This design was run with modified .lib files in place of the original ASAP7 PDK's. Gate delays, capacitances and power were changed (see the excerpt below), so these are not the results of the original ASAP7. The PDK's .lef, .gds and wire RC files are unchanged.

## src/rtl/alt_vipitc131_common_sync_filtered_pkg.sv

```systemverilog
// Shared helpers for the filtered input synchroniser: parameter legality
// checks and the persistence-counter width.
package alt_vipitc131_common_sync_filtered_pkg;

    localparam int SYNC_STAGES_MIN = 2;
    localparam int SYNC_STAGES_MAX = 4;
    localparam int FILTER_MAX      = 255;

    function automatic bit stages_legal(input int stages);
        return (stages >= SYNC_STAGES_MIN) && (stages <= SYNC_STAGES_MAX);
    endfunction

    function automatic bit filter_legal(input int filter_cycles);
        return (filter_cycles >= 0) && (filter_cycles <= FILTER_MAX);
    endfunction

    // Counter must hold FILTER_CYCLES-1; never narrower than one bit.
    function automatic int cnt_width(input int filter_cycles);
        return (filter_cycles < 2) ? 1 : $clog2(filter_cycles + 1);
    endfunction

endpackage

```

## src/rtl/alt_vipitc131_common_sync_filter_chan.sv

```systemverilog
// One channel: persistence filter on the synchronised level plus the
// registered rise/fall pulses that accompany each accepted change.
module alt_vipitc131_common_sync_filter_chan
    import alt_vipitc131_common_sync_filtered_pkg::*;
#(
    parameter int FILTER_CYCLES = 0
) (
    input  logic clk_i,
    input  logic rst_i,
    input  logic sync_i,
    output logic level_o,
    output logic rise_o,
    output logic fall_o,
    output logic change_d_o
);

    logic level_q, level_d;
    logic rise_q, rise_d;
    logic fall_q, fall_d;
    logic load;

    if (FILTER_CYCLES == 0) begin : g_nofilt
        assign load = sync_i ^ level_q;
    end else begin : g_filt
        localparam int CW = cnt_width(FILTER_CYCLES);
        localparam logic [CW-1:0] LAST = CW'(FILTER_CYCLES - 1);

        logic [CW-1:0] cnt_q, cnt_d;
        logic          hit;

        // Load happens exactly at LAST, so the counter never wraps.
        always_comb begin
            cnt_d = cnt_q + CW'(1);
            hit   = 1'b0;
            if (sync_i == level_q) begin
                cnt_d = '0;
            end else if (cnt_q == LAST) begin
                hit   = 1'b1;
                cnt_d = '0;
            end
        end

        always_ff @(posedge clk_i) begin
            if (rst_i) begin
                cnt_q <= '0;
            end else begin
                cnt_q <= cnt_d;
            end
        end

        assign load = hit;
    end

    always_comb begin
        level_d = load ? sync_i : level_q;
        rise_d  = load & sync_i;
        fall_d  = load & ~sync_i;
    end

    always_ff @(posedge clk_i) begin
        if (rst_i) begin
            level_q <= 1'b0;
            rise_q  <= 1'b0;
            fall_q  <= 1'b0;
        end else begin
            level_q <= level_d;
            rise_q  <= rise_d;
            fall_q  <= fall_d;
        end
    end

    assign level_o    = level_q;
    assign rise_o     = rise_q;
    assign fall_o     = fall_q;
    assign change_d_o = rise_d | fall_d;

endmodule

```

## src/rtl/alt_vipitc131_common_sync_filtered.sv

```systemverilog
// Multi-channel synchroniser into sync_clock with per-channel glitch filter,
// edge pulses and a combined change flag.
module alt_vipitc131_common_sync_filtered
    import alt_vipitc131_common_sync_filtered_pkg::*;
#(
    parameter int WIDTH           = 1,
    parameter int STAGES          = 2,
    parameter int FILTER_CYCLES   = 0,
    parameter int CLOCKS_ARE_SAME = 0
) (
    input  logic             sync_clock,
    input  logic             rst,
    input  logic [WIDTH-1:0] data_in,
    output logic [WIDTH-1:0] data_out,
    output logic [WIDTH-1:0] rise_pulse,
    output logic [WIDTH-1:0] fall_pulse,
    output logic             any_change
);

    if (!stages_legal(STAGES)) begin : g_bad_stages
        $error("alt_vipitc131_common_sync_filtered: STAGES must be 2..4");
    end
    if (!filter_legal(FILTER_CYCLES)) begin : g_bad_filter
        $error("alt_vipitc131_common_sync_filtered: FILTER_CYCLES must be 0..255");
    end

    logic [WIDTH-1:0] sync_s;
    logic [WIDTH-1:0] change_d;
    logic             any_change_q, any_change_d;

    if (CLOCKS_ARE_SAME != 0) begin : g_same
        logic [WIDTH-1:0] same_q;

        always_ff @(posedge sync_clock) begin
            if (rst) begin
                same_q <= '0;
            end else begin
                same_q <= data_in;
            end
        end

        assign sync_s = same_q;
    end else begin : g_sync
        // Only the first stage is the asynchronous capture point, so only it gets the false path.
        (* altera_attribute = "-name SYNCHRONIZER_IDENTIFICATION FORCED_IF_ASYNCHRONOUS; -name SDC_STATEMENT {set_false_path -to [get_keepers {*alt_vipitc131_common_sync_filtered*meta_q*}]}" *)
        logic [WIDTH-1:0] meta_q;
        (* altera_attribute = "-name SYNCHRONIZER_IDENTIFICATION FORCED_IF_ASYNCHRONOUS" *)
        logic [WIDTH-1:0] chain_q [STAGES-1];

        always_ff @(posedge sync_clock) begin
            if (rst) begin
                meta_q <= '0;
                for (int k = 0; k < STAGES - 1; k++) begin
                    chain_q[k] <= '0;
                end
            end else begin
                meta_q     <= data_in;
                chain_q[0] <= meta_q;
                for (int k = 1; k < STAGES - 1; k++) begin
                    chain_q[k] <= chain_q[k-1];
                end
            end
        end

        assign sync_s = chain_q[STAGES-2];
    end

    for (genvar i = 0; i < WIDTH; i++) begin : g_chan
        alt_vipitc131_common_sync_filter_chan #(
            .FILTER_CYCLES(FILTER_CYCLES)
        ) u_chan (
            .clk_i      (sync_clock),
            .rst_i      (rst),
            .sync_i     (sync_s[i]),
            .level_o    (data_out[i]),
            .rise_o     (rise_pulse[i]),
            .fall_o     (fall_pulse[i]),
            .change_d_o (change_d[i])
        );
    end

    // Built from the pulses' next values so it lands in the same cycle as them.
    assign any_change_d = |change_d;

    always_ff @(posedge sync_clock) begin
        if (rst) begin
            any_change_q <= 1'b0;
        end else begin
            any_change_q <= any_change_d;
        end
    end

    assign any_change = any_change_q;

endmodule

```

## config.mk

```make
export PLATFORM = asap7
export DESIGN_NAME = alt_vipitc131_common_sync_filtered
export DESIGN_NICKNAME = d
export VERILOG_FILES = /design/src/rtl/alt_vipitc131_common_sync_filtered_pkg.sv /design/src/rtl/alt_vipitc131_common_sync_filter_chan.sv /design/src/rtl/alt_vipitc131_common_sync_filtered.sv
export SDC_FILE = /design/constraint.sdc
export NUM_CORES = 1
export LEC_CHECK = 0
export ABC_AREA = 1
export ABC_CLOCK_PERIOD_IN_PS = 180
export BUFFER_PORTS_ARGS = -buffer_cell BUFx2_ASAP7_75t_R
export CAP_MARGIN = 30
export CORE_AREA = 1 1 5.1 5.3
export CORNER = TC
export CTS_CLUSTER_SIZE = 24
export DETAILED_ROUTE_END_ITERATION = 16
export DIE_AREA = 0 0 6.1 6.3
export PLACE_DENSITY = 0.39
export SLEW_MARGIN = 20
export SYNTH_ARGS = -nofsm -noshare
export SYNTH_HDL_FRONTEND = slang
export SYNTH_SLANG_ARGS = --single-unit
export TC_NLDM_LIB_FILES = /design/modified/asap7sc7p5t_AO_RVT_TT_nldm_211120.lib /design/modified/asap7sc7p5t_INVBUF_RVT_TT_nldm_220122.lib /design/modified/asap7sc7p5t_OA_RVT_TT_nldm_211120.lib /design/modified/asap7sc7p5t_SIMPLE_RVT_TT_nldm_211120.lib /design/modified/asap7sc7p5t_SEQ_RVT_TT_nldm_220123.lib
export TNS_END_PERCENT = 50
```

## constraint.sdc

```tcl
# times in ps, capacitances in fF
create_clock -name sync_clock -period 180 [get_ports sync_clock]
set_clock_uncertainty 10 [all_clocks]
set_input_delay 18 -clock sync_clock [delete_from_list [all_inputs] [get_ports sync_clock]]
set_output_delay 18 -clock sync_clock [all_outputs]
set_load 0.5 [all_outputs]
```

## asap7_excerpts/config.mk

```make
# From asap7/config.mk (excerpt)
# The design's config.mk overrides what is set with ?=.
export DONT_USE_CELLS          = *x1p*_ASAP7* *xp*_ASAP7*
export DONT_USE_CELLS          += SDF* ICG*
export MIN_ROUTING_LAYER       ?= M2
export MIN_CLK_ROUTING_LAYER   ?= M4
export MAX_ROUTING_LAYER       ?= M7
```

## asap7_excerpts/tech.lef

```lef
# From asap7/lef/asap7_tech_1x_201209.lef (excerpt)
LAYER M2
  TYPE ROUTING ;
  DIRECTION HORIZONTAL ;
  WIDTH 0.018 ;
  PITCH 0.045 0.036 ;
END M2
LAYER M3
  TYPE ROUTING ;
  DIRECTION VERTICAL ;
  PITCH 0.036 ;
  WIDTH 0.018 ;
END M3
LAYER M4
  TYPE ROUTING ;
  DIRECTION HORIZONTAL ;
  PITCH 0.048 ;
  WIDTH 0.024 ;
END M4
LAYER M5
  TYPE ROUTING ;
  DIRECTION VERTICAL ;
  PITCH 0.048 ;
  WIDTH 0.024 ;
END M5
LAYER M6
  TYPE ROUTING ;
  DIRECTION HORIZONTAL ;
  PITCH 0.064 ;
  WIDTH 0.032 ;
END M6
LAYER M7
  TYPE ROUTING ;
  DIRECTION VERTICAL ;
  PITCH 0.064 ;
  WIDTH 0.032 ;
  TYPE ROUTING ;
  DIRECTION VERTICAL ;
END M7
# From asap7/lef/asap7sc7p5t_28_R_1x_220121a.lef (excerpt)
SITE asap7sc7p5t
  CLASS CORE ;
  SIZE 0.054 BY 0.270 ;
END asap7sc7p5t
```

## asap7_excerpts/setRC.tcl

```tcl
# From asap7/setRC.tcl (excerpt)
# kohm/um and fF/um, for estimates until the routed wires are extracted.
set_layer_rc -layer M2 -resistance 4.62311E-02 -capacitance 1.84542E-01
set_layer_rc -layer M3 -resistance 3.63251E-02 -capacitance 1.53955E-01
set_layer_rc -layer M4 -resistance 2.03083E-02 -capacitance 1.89434E-01
set_layer_rc -layer M5 -resistance 1.93005E-02 -capacitance 1.71593E-01
set_layer_rc -layer M6 -resistance 1.18619E-02 -capacitance 1.76146E-01
set_layer_rc -layer M7 -resistance 1.25311E-02 -capacitance 1.47030E-01
set_wire_rc -signal -resistance 3.23151E-02 -capacitance 1.73323E-01
set_wire_rc -clock -resistance 5.13971E-02 -capacitance 1.44549E-01
```

## asap7_excerpts/modified/cells.lib

```liberty
/* Modified .lib (not the original ASAP7 values) */
/* Excerpt of the modified library that the flow read. Cells: for some kinds of gate, the type with
   the most instances after synthesis. It also covers part of the worst setup path after synthesis.
   Delay tables are given for some arcs of that path, cut to the rows and columns near its slews and
   loads. Of an arc's conditions, only those that set its delay on the path are kept. Further tables
   are examples, with their first few index points only. Units and nominal conditions, the same in
   each file, are given once. Everything else is left out. */
/* /design/modified/asap7sc7p5t_INVBUF_RVT_TT_nldm_220122.lib (modified) */
library (asap7sc7p5t_INVBUF_RVT_TT_nldm_211120) {
  delay_model : table_lookup;
  capacitive_load_unit (1,ff);
  leakage_power_unit : "1pW";
  time_unit : "1ps";
  voltage_unit : "1V";
  input_threshold_pct_fall : 50;
  input_threshold_pct_rise : 50;
  nom_voltage : 0.7;
  output_threshold_pct_fall : 50;
  output_threshold_pct_rise : 50;
  slew_lower_threshold_pct_fall : 10;
  slew_lower_threshold_pct_rise : 10;
  slew_upper_threshold_pct_fall : 90;
  slew_upper_threshold_pct_rise : 90;
  lu_table_template (delay_template_7x7_x1) {
    variable_1 : input_net_transition;
    variable_2 : total_output_net_capacitance;
  }
  power_lut_template (power_template_7x7_x1) {
    variable_1 : input_transition_time;
    variable_2 : total_output_net_capacitance;
  }
  cell (INVx1_ASAP7_75t_R) {
    area : 0.04374;
    leakage_power () {
      value : 65.4833;
    }
    pin (Y) {
      direction : output;
      function : "!A";
      timing () {
        related_pin : "A";
        timing_sense : negative_unate;
        timing_type : combinational;
        cell_rise (delay_template_7x7_x1) {
          index_1 ("5, 10");
          index_2 ("0.72, 1.44, 2.88");
          values ( \
            "3.93708, 5.60951, 8.87803", \
            "4.95864, 6.62106, 9.86835" \
          );
        }
      }
      internal_power () {
        related_pin : "A";
        rise_power (power_template_7x7_x1) {
          index_1 ("5, 10, 20");
          index_2 ("0.72, 1.44");
          values ( \
            "0.187227, 0.192126", \
            "0.179005, 0.183627", \
            "0.176122, 0.179043" \
          );
        }
      }
    }
    pin (A) {
      direction : input;
      capacitance : 0.923693;
    }
  }
}
/* /design/modified/asap7sc7p5t_SIMPLE_RVT_TT_nldm_211120.lib (modified) */
library (asap7sc7p5t_SIMPLE_RVT_TT_nldm_211120) {
  lu_table_template (delay_template_7x7_x1) {
    variable_1 : input_net_transition;
    variable_2 : total_output_net_capacitance;
  }
  power_lut_template (power_template_7x7_x1) {
    variable_1 : input_transition_time;
    variable_2 : total_output_net_capacitance;
  }
  cell (AND2x2_ASAP7_75t_R) {
    area : 0.08748;
    leakage_power () {
      value : 109.344;
    }
    pin (Y) {
      direction : output;
      function : "(A * B)";
      timing () {
        related_pin : "A";
        timing_sense : positive_unate;
        timing_type : combinational;
        cell_rise (delay_template_7x7_x1) {
          index_1 ("5, 10, 20");
          index_2 ("1.44, 2.88");
          values ( \
            "12.754, 15.1059", \
            "13.5491, 15.8938", \
            "15.0643, 17.405" \
          );
        }
      }
    }
    pin (A) {
      direction : input;
      capacitance : 0.695989;
    }
    pin (B) {
      direction : input;
      capacitance : 0.757904;
    }
  }
  cell (NOR2x2_ASAP7_75t_R) {
    area : 0.1458;
    leakage_power () {
      value : 203.516;
    }
    pin (Y) {
      direction : output;
      function : "(!A * !B)";
      timing () {
        related_pin : "B";
        timing_sense : negative_unate;
        timing_type : combinational;
        cell_rise (delay_template_7x7_x1) {
          index_1 ("5, 10, 20");
          index_2 ("1.44, 2.88");
          values ( \
            "6.00904, 8.1005", \
            "7.12149, 9.26885", \
            "8.9483, 11.5272" \
          );
        }
      }
      internal_power () {
        related_pin : "B";
        rise_power (power_template_7x7_x1) {
          index_1 ("5, 10, 20");
          index_2 ("1.44, 2.88, 5.76");
          values ( \
            "0.556804, 0.5642, 0.573602", \
            "0.543542, 0.556604, 0.56866", \
            "0.528953, 0.539013, 0.5459" \
          );
        }
      }
    }
    pin (A) {
      direction : input;
      capacitance : 2.35556;
    }
    pin (B) {
      direction : input;
      capacitance : 2.50201;
    }
  }
  cell (XNOR2x1_ASAP7_75t_R) {
    area : 0.17496;
    leakage_power () {
      value : 176.584;
    }
    pin (Y) {
      direction : output;
      function : "(A * B) + (!A * !B)";
      timing () {
        related_pin : "B";
        timing_sense : positive_unate;
        timing_type : combinational;
        when : "A";
        cell_fall (delay_template_7x7_x1) {
          index_1 ("20, 40, 80");
          index_2 ("1.44, 2.88, 5.76");
          values ( \
            "20.5989, 24.2453, 31.168", \
            "25.3914, 29.1126, 36.0337", \
            "32.0344, 35.7809, 42.716" \
          );
        }
      }
    }
    pin (A) {
      direction : input;
      capacitance : 2.0666;
    }
    pin (B) {
      direction : input;
      capacitance : 2.06224;
    }
  }
}
/* /design/modified/asap7sc7p5t_SEQ_RVT_TT_nldm_220123.lib (modified) */
library (asap7sc7p5t_SEQ_RVT_TT_nldm_220123) {
  lu_table_template (delay_template_7x7) {
    variable_1 : input_net_transition;
    variable_2 : total_output_net_capacitance;
  }
  power_lut_template (passive_power_template_7x1) {
    variable_1 : input_transition_time;
  }
  cell (DFFHQNx1_ASAP7_75t_R) {
    area : 0.2916;
    leakage_power () {
      value : 197.574;
    }
    pin (QN) {
      direction : output;
      function : "IQN";
      timing () {
        related_pin : "CLK";
        timing_sense : non_unate;
        timing_type : rising_edge;
        cell_fall (delay_template_7x7) {
          index_1 ("5, 10, 20");
          index_2 ("2.88, 5.76");
          values ( \
            "31.8302, 38.5404", \
            "32.7689, 39.4793", \
            "34.5353, 41.2474" \
          );
        }
      }
    }
    pin (CLK) {
      direction : input;
      capacitance : 0.612409;
      internal_power () {
        when : "(!D * !QN)";
        fall_power (passive_power_template_7x1) {
          index_1 ("5, 10");
          values ( \
            "0.510715, 0.50766" \
          );
        }
      }
    }
    pin (D) {
      direction : input;
      capacitance : 0.72088;
    }
    ff (IQN,IQNN) {
      clocked_on : "CLK";
      next_state : "!D";
    }
  }
}
```

Results with the modified .lib:
# Cells and area after synthesis, for the excerpt's cell types
[synth_cells_by_type]
columns = ["cell", "n", "area_um2"]
rows = [
  ["DFFHQNx1", 6, 1.750],
  ["INVx1", 4, 0.175],
  ["NOR2x2", 2, 0.292],
  ["AND2x2", 2, 0.175],
  ["XNOR2x1", 1, 0.175],
  ["other types (3)", 3, 0.233],
  ["total", 18, 2.799],
]

# Slew, load and delay along the worst setup path after synthesis
# OpenSTA, ideal clock, no wires.
[synth_path_start]
path_type = "register to register"
launch_clock_arrival_ps = 0.0
[synth_arcs]
columns = ["cell", "arc", "edges", "input_slew_ps", "fanout", "output_load_fF", "arc_delay_ps"]
rows = [
  ["DFFHQNx1", "CLK to QN", "rise to fall", 0.0, 3, 5.19, 36.3],
  ["XNOR2x1", "B to Y", "fall to fall", 26.8, 1, 2.49, 24.9],
  ["NOR2x2", "B to Y", "fall to rise", 19.7, 1, 0.72, 7.6],
]
[synth_capture]
arrival_ps = 68.8
required_ps = 160.7
slack_ps = 91.9

Results with the modified .lib:
==> key figures <==
Synth
  • Post-synthesis net count: 21
  • Post-synthesis sequential area ratio: 0.625
  • Synth area leader: DFFHQNx1
  • Synth Register Bits: 6
  • FFs w/ async S/R, synth: 0
  • Post-synthesis simple-gate area fraction: 0.229
  • Mapped Area: 2.80 µm²
  • Synth Warn #: 1
  • Top-area cell type share of the netlist area: 0.625
  • Top post-synthesis cells by count: DFFHQNx1 (6), INVx1 (4), AND2x2 (2), NOR2x2 (2)
  • Largest family of logic cells by synthesized area: simple AND/OR/NAND/NOR gates
  • Top cells by area, synth: DFFHQNx1 (63%), NOR2x2 (10%), AND2x2 (6.3%)
  • Count of cell types in the netlist: 8
  • Post-synthesis adder-cell area fraction: 0
  • Synth Flop Type: DFFHQNx1
  • Synthesized instance count: 18
  • Compound-Gate Fraction of Synth Area: 0
  • XOR/XNOR share of the synthesized area: 0.0625
  • Syn Area/Cell: 0.156 µm²
  • Count leader, synth: DFFHQNx1

Critical path
  • Crit Path Class: reg2out
  • Type of destination of the critical path: output port
  • CP Launch Type: flip-flop
  • CP max stage cell: DFFHQNx1
  • CP Buf/Inv Count: 2
  • Cells along the critical path: INVx2, BUFx2
  • CP max stage delay: 37 ps
  • Crit Path Max Fanout: 3
  • Worst Setup SP: g_chan[0].u_chan.level_o$_SDFFE_PP0P_
  • Req. time, crit path: 152 ps
  • R2r endpoint: any_change$_SDFF_PP0_
  • Critical path's top delay family: flip-flops
  • Flop-to-flop setup slack: 91 ps
  • Total number of cells along the worst setup path: 2
  • Arrival time worst endpoint: 73 ps
  • Critical path destination: data_out
  • R2R depth: 2
  • Worst reg2reg startpoint: g_sync.chain_q[0]$_SDFF_PP0_

Placed design
  • Post-DP HPWL: 30.1 µm
  • RePlAce Congestion: 0.457
  • # port buffers: 6

Clocking
  • Max clock buf depth: 2
  • Clock Tree Root: BUFx2
  • H-tree depth: 1
  • CTS hold repair buffers: 0
  • Clock Latency Late Sink: 20 ps
  • Setup bufs post-CTS: 0
  • Post-CTS sizing: 0
  • Cts bufs inserted: 3
  • Clock slew at reported path FFs: 8 ps
  • CTS tree: built
  • Clock sinks: 6

GRT
  • Remaining Overflow, GRT: 0
  • Global-route wire length before repair: 64 µm
  • Pin count of the biggest net entering global routing: 5
  • GRT Util Overall: 0.0166
  • Vias in the first global route: 161

Timing
  • Slew HR: 0.901
  • Setup TNS: 0 ps
  • Final setup fails: 0
  • Pins Over Slew Limit: 0
  • Period utilisation layout: 0.562
  • Slew @ Worst Pin: 31.7 ps
  • Fin crit period: 101 ps
  • Max Freq: 9.89 GHz
  • Final Hold Fails: 0
  • RSZ-0062 raised after global routing: no

Power and ir drop
  • P_leak: 3.22 nW
  • Clock share of power: 0.478
  • Net Sw Power: 0.0211 mW
  • Overall power: 0.0849 mW
  • Switching portion of total power: 0.248
  • Int Power: 0.0638 mW
  • Pwr per Cell Area: 19600 nW/µm²
  • Comb pwr share: 0.071
  • Worst vdd ir: 3.38 mV
  • Sequential Power Share: 0.451

Final layout
  • NumNets Final: 32
  • Share of cells above drive strength 1: 0.519
  • Diode count: 0
  • Post-layout util: 0.264
  • Area Overhead vs Synth: 54.7%

Routing
  • Residual DRC: 0
  • Avg Vias per Cell: 2.49
  • Wire per inst: 0.632 µm
  • Post-route ant nets: 0
  • Initial DRT Pass Iterations: 1
  • Vias: 142
  • Final WL: 36 µm
  • Starting DRT DRC Count: 0

Flow run
  • Max-cap violations: 0

Floorplan
  • Io pins: 7
  • Rows: 15
  • Die X: 6.10 µm
  • Core Region: 16.4 µm²
  • Chip height: 6.30 µm
  • Effective utilization at floorplan: 0.171
  • Die Area: 38.4 µm²

Status
  • Status: completed

Worst hold path
  • Worst hold-check path type: in2reg
registers in the layout, summed over array words and instances, names as in the netlist:
signal                 count
g_sync.chain_q             1
g_chan.u_chan.level_o      1
g_sync.meta_q              1
g_chan.u_chan.fall_o       1
g_chan.u_chan.rise_o       1
any_change                 1
cells in the final DEF (no fill, tap or decap), drive strengths merged:
master  instances
BUF             9
DFFHQN          6
NOR2            3
AND3            1
AND2            2
INV             5
XNOR2           1
worst min-delay path by stage:
stage	start	endpoint	slack [ps]	cells past startpoint
global placement	g_sync.meta_q$_SDFF_PP0_	g_sync.chain_q[0]$_SDFF_PP0_	18	1
floorplan	rst	g_chan[0].u_chan.level_o$_SDFFE_PP0P_	7	1
global route	data_in	g_sync.meta_q$_SDFF_PP0_	0.9	2
detailed placement	g_sync.meta_q$_SDFF_PP0_	g_sync.chain_q[0]$_SDFF_PP0_	19	1
CTS	rst	g_chan[0].u_chan.level_o$_SDFFE_PP0P_	1	2
finish	rst	any_change$_SDFF_PP0_	1	2
final cells by class:
| cell class | instances | area (µm²) |
|---|---|---|
| fillers | 83 | 12.1 |
| well taps | 30 | 0.875 |
| repair buffers | 6 | 0.437 |
| multi-input cells | 7 | 0.816 |
| flip-flops and latches | 6 | 1.75 |
| clock buffers | 3 | 0.219 |
| inverters | 5 | 0.233 |
power groups by stage:
stage,combinational [mW],clock [mW],sequential [mW]
finish,0.00606,0.0406,0.0383
global route,0.00639,0.0427,0.0383
CTS,0.00616,0.0411,0.0383
detailed placement,0.00615,0,0.0388
global placement,0.00612,0,0.0388
floorplan,0.00301,0,0.0388
kinds of logic after synthesis:
| group | after synthesis |
|---|---|
| xor gates and xnor gates | 1 |
| and+or+nand+nor | 6 |
| DFF | 6 |
| buffers and inverters | 5 |
per-layer routing:
| layer | part of all wire | GRT usage | wire length [µm] |
|---|---|---|---|
| M2 | 0.36 | 0.0246 | 13 |
| M3 | 0.33 | 0.0195 | 12 |
| M4 | 0.25 | 0.0333 | 9 |
| M5 | 0 | 0.00979 | 0 |
| M6 | 0 | 0 | 0 |
| M7 | 0 | 0 | 0 |
metrics by stage:
step,setup WS (ps),std cells,area [µm²],hold slack (ps)
2_1_floorplan,91.9,18,2.80,6.58
3_5_place_dp,90.0,54,4.11,18.7
4_1_cts,78.5,57,4.33,1.23
6_report,78.9,57,4.33,1.36
3_3_place_gp,90.6,54,4.11,18.3
5_1_grt,76.6,57,4.33,0.928
Note: power is estimated with default switching activity, not from simulation.
